<file path="src/rtl/entry_pkg.sv">
// Shared definitions for the serial command receiver front end.
//   state_t : frame sequencer state encoding (2 bits)
//   TMR_W   : width of the bit-period tick counter
//   BCNT_W  : width of the data-bit counter (holds 0..16)
package entry_pkg;

  localparam int TMR_W  = 6;
  localparam int BCNT_W = 5;

  typedef enum logic [1:0] {
    IDLE  = 2'd0,
    START = 2'd1,
    DATA  = 2'd2,
    STOP  = 2'd3
  } state_t;

endpackage

</file>
<file path="src/rtl/entry_rx_sync2.sv">
// Two-flop synchroniser for a single asynchronous input bit.
//   clk : destination clock, rising edge
//   rst : asynchronous active-high reset, loads RST_VAL into both flops
//   d   : asynchronous input
//   q   : synchronised output, two clk edges after d
module sync2 #(
  parameter logic RST_VAL = 1'b1
) (
  input  logic clk,
  input  logic rst,
  input  logic d,
  output logic q
);

  logic s1_r;
  logic s2_r;

  // Two-stage metastability filter.
  always_ff @(posedge clk or posedge rst) begin
    if (rst) begin
      s1_r <= RST_VAL;
      s2_r <= RST_VAL;
    end else begin
      s1_r <= d;
      s2_r <= s1_r;
    end
  end

  assign q = s2_r;

endmodule

</file>
<file path="src/rtl/entry_rx.sv">
// Bit-timing front end of the serial command input. Synchronises the line,
// detects a start edge and sequences a start / DATA_BITS data / stop frame.
//   clk        : system clock, rising edge
//   rst        : asynchronous active-high reset
//   data_raw   : asynchronous serial line (idle 1, start bit 0)
//   data       : synchronised copy of data_raw
//   state      : 0 IDLE, 1 START, 2 DATA, 3 STOP
//   tmr        : bit-period tick counter (0..BIT_TICKS-1)
//   uart_clk   : bit-rate square wave, high for the first half of each bit
//   uart_clk_2 : one-cycle strobe at the middle of each bit
module entry_rx
  import entry_pkg::*;
#(
  parameter int BIT_TICKS = 10,
  parameter int DATA_BITS = 8
) (
  input  logic             clk,
  input  logic             rst,
  input  logic             data_raw,
  output logic             data,
  output logic [1:0]       state,
  output logic [TMR_W-1:0] tmr,
  output logic             uart_clk,
  output logic             uart_clk_2
);

  localparam logic [TMR_W-1:0]  TMR_ZERO  = {TMR_W{1'b0}};
  localparam logic [TMR_W-1:0]  TMR_ONE   = TMR_W'(1);
  localparam logic [TMR_W-1:0]  TMR_END   = TMR_W'(BIT_TICKS - 1);
  localparam logic [TMR_W-1:0]  TMR_MID   = TMR_W'(BIT_TICKS / 2 - 1);
  localparam logic [TMR_W-1:0]  TMR_HALF  = TMR_W'(BIT_TICKS / 2);
  localparam logic [BCNT_W-1:0] BCNT_ZERO = {BCNT_W{1'b0}};
  localparam logic [BCNT_W-1:0] BCNT_ONE  = BCNT_W'(1);
  localparam logic [BCNT_W-1:0] BCNT_LAST = BCNT_W'(DATA_BITS - 1);

  logic              data_s;
  logic              prev_r;
  logic              fall_s;
  logic              bit_end_s;
  logic              mid_s;
  state_t            state_r;
  state_t            state_nxt_s;
  logic [TMR_W-1:0]  tmr_r;
  logic [TMR_W-1:0]  tmr_nxt_s;
  logic [TMR_W-1:0]  tmr_inc_s;
  logic [BCNT_W-1:0] bcnt_r;
  logic [BCNT_W-1:0] bcnt_nxt_s;
  logic              uart_clk_r;
  logic              uart_clk_2_r;

  // Idle level is 1, so reset to 1 to avoid a spurious edge out of reset.
  sync2 #(.RST_VAL(1'b1)) u_sync (
    .clk (clk),
    .rst (rst),
    .d   (data_raw),
    .q   (data_s)
  );

  assign fall_s    = prev_r & ~data_s;
  assign bit_end_s = (tmr_r == TMR_END);
  assign mid_s     = (tmr_r == TMR_MID);
  assign tmr_inc_s = bit_end_s ? TMR_ZERO : (tmr_r + TMR_ONE);

  // Edge-detect history, FSM state, timer and bit counter.
  always_ff @(posedge clk or posedge rst) begin
    if (rst) begin
      prev_r  <= 1'b1;
      state_r <= IDLE;
      tmr_r   <= TMR_ZERO;
      bcnt_r  <= BCNT_ZERO;
    end else begin
      prev_r  <= data_s;
      state_r <= state_nxt_s;
      tmr_r   <= tmr_nxt_s;
      bcnt_r  <= bcnt_nxt_s;
    end
  end

  // Next-state, timer and bit-counter decode.
  always_comb begin
    state_nxt_s = state_r;
    tmr_nxt_s   = tmr_r;
    bcnt_nxt_s  = bcnt_r;
    case (state_r)
      IDLE: begin
        tmr_nxt_s = TMR_ZERO;
        if (fall_s) begin
          state_nxt_s = START;
        end else begin
          state_nxt_s = IDLE;
        end
      end
      START: begin
        // A line back high at mid start bit was noise, not a frame.
        if (mid_s && data_s) begin
          state_nxt_s = IDLE;
          tmr_nxt_s   = TMR_ZERO;
        end else if (bit_end_s) begin
          state_nxt_s = DATA;
          tmr_nxt_s   = TMR_ZERO;
          bcnt_nxt_s  = BCNT_ZERO;
        end else begin
          tmr_nxt_s   = tmr_inc_s;
        end
      end
      DATA: begin
        tmr_nxt_s = tmr_inc_s;
        if (bit_end_s) begin
          bcnt_nxt_s = bcnt_r + BCNT_ONE;
          if (bcnt_r == BCNT_LAST) begin
            state_nxt_s = STOP;
          end else begin
            state_nxt_s = DATA;
          end
        end else begin
          state_nxt_s = DATA;
        end
      end
      STOP: begin
        // Stop-bit level is not checked; falling edges here are ignored.
        if (bit_end_s) begin
          state_nxt_s = IDLE;
          tmr_nxt_s   = TMR_ZERO;
        end else begin
          tmr_nxt_s   = tmr_inc_s;
        end
      end
      default: begin
        state_nxt_s = IDLE;
        tmr_nxt_s   = TMR_ZERO;
        bcnt_nxt_s  = BCNT_ZERO;
      end
    endcase
  end

  // Strobes computed from next-state values so they align with state/tmr.
  always_ff @(posedge clk or posedge rst) begin
    if (rst) begin
      uart_clk_r   <= 1'b0;
      uart_clk_2_r <= 1'b0;
    end else begin
      uart_clk_r   <= (state_nxt_s != IDLE) && (tmr_nxt_s < TMR_HALF);
      uart_clk_2_r <= (state_nxt_s != IDLE) && (tmr_nxt_s == TMR_MID);
    end
  end

  assign data       = data_s;
  assign state      = state_r;
  assign tmr        = tmr_r;
  assign uart_clk   = uart_clk_r;
  assign uart_clk_2 = uart_clk_2_r;

endmodule

</file>
<file path="config.mk">
export PLATFORM = asap7
export DESIGN_NAME = entry_rx
export DESIGN_NICKNAME = d
export VERILOG_FILES = /design/src/rtl/entry_pkg.sv /design/src/rtl/entry_rx_sync2.sv /design/src/rtl/entry_rx.sv
export SDC_FILE = /design/constraint.sdc
export NUM_CORES = 1
export LEC_CHECK = 0
export ABC_AREA = 1
export BUFFER_PORTS_ARGS = -buffer_cell BUFx3_ASAP7_75t_R
export CAP_MARGIN = 25
export CORE_MARGIN = 1
export CORE_UTILIZATION = 58
export CORNER = TC
export DETAILED_ROUTE_END_ITERATION = 6
export PLACE_DENSITY = 0.83
export SLEW_MARGIN = 20
export SYNTH_ARGS = -nofsm -noshare
export SYNTH_HDL_FRONTEND = slang
export SYNTH_HIERARCHICAL = 1
export SYNTH_MINIMUM_KEEP_SIZE = 0
export SYNTH_SLANG_ARGS = --single-unit
</file>
<file path="constraint.sdc">
# times in ps, capacitances in fF
create_clock -name clk -period 316 [get_ports clk]
set_input_delay 15.8 -clock clk [delete_from_list [all_inputs] [get_ports clk]]
set_output_delay 15.8 -clock clk [all_outputs]
set_load 2 [all_outputs]
</file>
Word-level counts from Yosys, hierarchy flattened
Index checks and enable logic that the tools add are counted.

word-level totals
  logic and storage cells = 45
  flip-flop bits (word level) = 18
  output and inout port bits = 11
  bits of input ports = 3

operators by class
  bitwise logic cells = 2
  reductions and logical operators = 7
  $add $sub $neg = 2
  equal/unequal tests = 10
  mux-type cells = 15
  $lt $le $gt $ge = 1

operator list
  kind                                                         count
  case mux 6 bit (4 select lines)                              1
  2-to-1 mux 6 bit                                             3
  2-to-1 mux 5 bit                                             3
  == test 6 x 3 -> 1 bit (second input constant)               2
  case mux 5 bit (2 select lines)                              1
  2-to-1 mux 2 bit                                             4
  case mux 2 bit (4 select lines)                              1
  adder 6 x 1 -> 6 bit (second input constant)                 1
  == test 6 x 4 -> 1 bit (second input constant)               1
  less-than comparator 6 x 3 -> 1 bit (second input constant)  1
  != test 2 bit (second input constant)                        3
  adder 5 x 1 -> 5 bit (second input constant)                 1
  == test 5 x 3 -> 1 bit (second input constant)               1
  == test 2 bit (second input constant)                        2
  AND reduction 4 bit                                          1
  nonzero test 2 bit                                           2
  logical AND 1 bit                                            3
  == test 2 x 1 -> 1 bit (second input constant)               1
  zero test 2 bit                                              1
  2-to-1 mux 1 bit                                             2
  bitwise AND 1 bit                                            1
  NOT 1 bit                                                    1

Depth between registers and ports, before layout
  depth in word-level cells = 7
  depth in mapped cells = 10
  depth with buffers taken out = 9

Hierarchy
The synthesis kept the hierarchy.

by module, submodules not included
  module    cells an instance  sequential area each (um2)  area an instance (um2)  instances
  entry_rx  117                6.065                       15.688                  1
  sync2     6                  0.758                       1.021                   1

Worst setup path before layout
Ideal clock, no wire load.

  path kind = flip-flop to flip-flop
  start point = register tmr_r[0], in the netlist tmr[0]
  end point = register uart_clk_2_r, in the netlist uart_clk_2
  required time = 296.3 ps
  path slack = 51.7 ps
  arrival time = 244.6 ps
  setup time = 19.7 ps
  cell stages (with the launch flop) = 8
  buffers on the path = 0
  clock period less this slack = 264.3 ps
  cells stage by stage = DFFASRHQNx1 -> NOR2x1 -> NAND2x2 -> NOR2x1 -> OAI21x1 -> OAI21x1 -> NOR2x2 -> AND3x2

between the ends
  word-level cells in the longest chain between the ends = 7
  elaborated cells on any way between the ends = 16
  those cells by class = add/sub: 1; eq/ne: 3; mux: 9; reduce/logical: 3

RTL lines
  item                                                            line                             source
  start: declaration                                              entry_rx.sv:43                   logic [TMR_W-1:0] tmr_r;
  start signal: assignment                                        entry_rx.sv:74                   tmr_r <= tmr_nxt_s;
  adder 6 x 1 -> 6 bit or == test 6 x 4 -> 1 bit (tied branches)  entry_rx.sv:62, entry_rx.sv:60
  2-to-1 mux 6 bit                                                entry_rx.sv:62                   assign tmr_inc_s = bit_end_s ? TMR_ZERO : (tmr_r + TMR_ONE);
  2-to-1 mux 6 bit                                                entry_rx.sv:98, entry_rx.sv:121
  2-to-1 mux 6 bit                                                entry_rx.sv:95                   if (mid_s && data_s) begin
  case mux 6 bit (4 select lines)                                 entry_rx.sv:84                   case (state_r)
  == test 6 x 3 -> 1 bit                                          entry_rx.sv:143                  uart_clk_2_r <= (state_nxt_s != IDLE) && (tmr_nxt_s == TMR_MID);
  logical AND 1 bit *                                             entry_rx.sv:143
  end signal: assignment                                          entry_rx.sv:143
  end: declaration                                                entry_rx.sv:49                   logic uart_clk_2_r;

Every way passes the cells marked *; elsewhere a longest branch is shown, timed or not.
A chain may end at the register's enable or synchronous reset.

Worst setup path after layout
Ends and elaborated chain as after synthesis.

==> run_results.csv <==
group,metric,value,unit
detailed_routing,drt-total-wl,270,µm
place,place.gp.congestion,0.5146,
power,p_per_area,5403,nW/µm²
global_route,grt_start_max_net_pins,17,
cts,cts_tree,"done",
power,seqPwrFrac,0.415,
layout,nFillCells,130,
synthesis,mappedNetlistArea,16.71,µm²
setup_path,worst-path-buf-inv,0,
power,p_comb_frac,0.206,
synthesis,synth_cells,123,
layout,drive_above_1_share,0.3438,
layout,final_common_cell,"INVx1",
cts,clock_path_buffers,2,
layout,fin_nets,164,
cts,hold_buffers,6,
place,dp_cells,188,
setup_path,cp_slowest_stage_delay,88,ps
layout,stdcell_area,20.24,µm²
layout,n_antenna_cell,0,
setup_path,worst_setup_path_end_kind,"flip-flop",
timing,max_slew_margin,0.5649,
place,portBuffers,13,
setup_path,cp.arrival,321,ps
timing,drv_slew,0,
timing,whs,13.02,ps
power,p_sw,37.89,µW
floorplanning,dieArea,54.27,µm²
timing,setup_viol,0,
synthesis,synth.distinct_cells,27,
status,run_status,"finished clean",
setup_path,crit_chain,"NOR2x1, NAND2x2, NOR2x1, OAI21x1, OAI21x1, NOR2x2, AND3x2",
timing,setup_ws,28.25,ps
cts,path_clk_slew,32,ps
setup_path,worstReg2RegStart,"tmr[0]",
floorplanning,core_area,27.15,µm²
global_route,overflow,0,
cts,ctsResizeCount,0,
setup_path,crit_path_start_kind,"flip-flop",
place,hpwl,206.6,µm
global_route,m2_usage,0.1447,
power,fin_total_pwr,109.3,µW
job,drv_cap,0,
power,p_sw_frac,0.3466,
global_route,grt_usage,0.06700,
power,pwr-share-clk,0.380,
floorplanning,core.rowCount,19,
timing,tightestPinTransition,139.2,ps
layout,post-route-util,0.7454,
cts,cts-htree-levels,1,
timing,fin_worst_skew,3.436,ps
setup_path,path_delay_family,"simple AND/OR/NAND/NOR gates",
cts,cts_buffers,3,
detailed_routing,drc,0,
power,leakagePower,15.45,nW
global_route,grt_pass1_vias,1004,
timing,min_period,287.8,ps
synthesis,ys_warn_count,33,
setup_path,crit_fanout,6,
detailed_routing,postRouteAntennaNets,0,
detailed_routing,drt-pass1-iter-count,2,
place,dpl_cell_area,19.41,µm²
global_route,grt_use_m3,0.1344,
power,ir_drop,3314,µV
cts,clock_sinks,18,
cts,clk_latency,45,ps
floorplanning,start_util,0.6155,
hold_path,min_path_type,"input port to asynchronous set/reset pin",
cts,cts_root_buffer,"BUFx2",
synthesis,ys_seq_area_frac,0.4084,
setup_path,cp-startpoint,"tmr[0]",
cts,postCtsSetupRepairBufs,0,
place,place_ws,34.21,ps
layout,instances_no_fill,198,
timing,fin_crit_sh,0.9106,
timing,setup_tns,0,ps
floorplanning,die_y,7.367,µm
global_route,grt.busiest_layer,"M2",
timing,hold_viol_final,0,
layout,syn2layout_area_growth,21.11,%
setup_path,crit_slowest_cell,"DFFASRHQNx1",
floorplanning,die_w,7.367,µm
floorplanning,ios,14,
layout,layout_common_cells,"INVx1, DFFASRHQNx1, TIEHIx1, NOR2x1, BUFx3",
global_route,m4_usage,0.02818,
timing,max_freq,3475,MHz
detailed_routing,vias,1078,
detailed_routing,wl_per_cell,1.364,µm
timing,rsz0062_at_grt,"false",
setup_path,critPathKind,"flip-flop to flip-flop",
global_route,grt_pass1_wl,444,µm
power,p_int,71.43,µW
setup_path,required,349,ps
detailed_routing,vias_per_cell,5.444,
detailed_routing,drt-initial-drc-count,27,
synthesis,syn_area_per_cell,0.1358,µm²
synthesis,yosys_register_bits,18,
==> layout make-up <==
cell class | count | area (µm²) | area share
tap | 38 | 1.108 | 0.05476
clock buffer | 4 | 0.3937 | 0.01945
timing repair buffer | 20 | 1.662 | 0.08213
inverter | 27 | 1.385 | 0.06844
sequential | 18 | 6.823 | 0.3372
tie | 18 | 0.7873 | 0.03890
multi-input combinational | 73 | 8.077 | 0.3991
==> tightest hold or removal path: stages <==
cell and delay, ps:
BUFx2 15, BUFx3 17, BUFx2 20, INVx3 6, BUFx2 18
==> final timing paths <==
| check | slack (ps) | cells past startpoint | end |
|---|---|---|---|
| setup / recovery | 28 | 7 | uart_clk_2 |
| hold / removal | 13 | 5 | u_sync/s1_r |
| setup reg to reg | 28 | 7 | uart_clk_2 |
| hold reg to reg | 54 | 1 | u_sync/q |
| max in group asynchronous | 237 | 3 | prev_r |
| min in group clk | 16 | 4 | u_sync/s1_r |
==> cells in the mapped netlist (all sizes together) <==
cell | count | area [µm²]
AO21 | 3 | 0.2624
XOR2 | 1 | 0.1604
NAND2 | 17 | 1.779
INV | 27 | 1.385
OR2 | 1 | 0.08748
DFFASRHQN | 18 | 6.823
TIEHI | 2 | 0.08748
OAI21 | 6 | 0.6998
AND2 | 2 | 0.1750
NOR3 | 3 | 0.6124
OR3 | 1 | 0.08748
AOI21 | 7 | 0.8165
AND3 | 2 | 0.1895
AND4 | 1 | 0.1021
BUF | 3 | 0.3353
NOR2 | 22 | 2.333
OA21 | 6 | 0.6124
NAND3 | 1 | 0.1604
==> sequential cells by signal, indices dropped and copies added (netlist names) <==
register	flops
u_sync/s1_r	1
tmr	6
state	2
bcnt_r	5
prev_r	1
uart_clk	1
uart_clk_2	1
u_sync/q	1
==> power groups by stage <==
stage               Clock [mW]  Combinational [mW]  Sequential (mW)
floorplan                    0              0.0160           0.0469
finish                  0.0415              0.0225           0.0454
CTS                     0.0419              0.0224           0.0453
global placement             0              0.0210           0.0466
detailed placement           0              0.0211           0.0468
global route            0.0433              0.0236           0.0454
==> cell families after synthesis <==
group                     Yosys count  share of synthesized area
and+or+nand+nor                    50                     0.3307
buffers and inverters              30                     0.1030
other                               2                   0.005236
DFF                                18                     0.4084
AOI/OAI and AO/OA                  22                     0.1431
xor gates and xnor gates            1                   0.009599
==> metal layers <==
| metal | part of all wire | vias to the layer above | wire length (µm) |
|---|---|---|---|
| M1 | - | 422 | - |
| M2 | 0.38 | 600 | 103 |
| M3 | 0.51 | 46 | 137 |
| M4 | 0.078 | 10 | 21 |
| M5 | 0.030 | 0 | 8 |
| M6 | 0 | 0 | 0 |
| M7 | 0 | - | 0 |
Note: power is estimated with default switching activity, not from simulation.
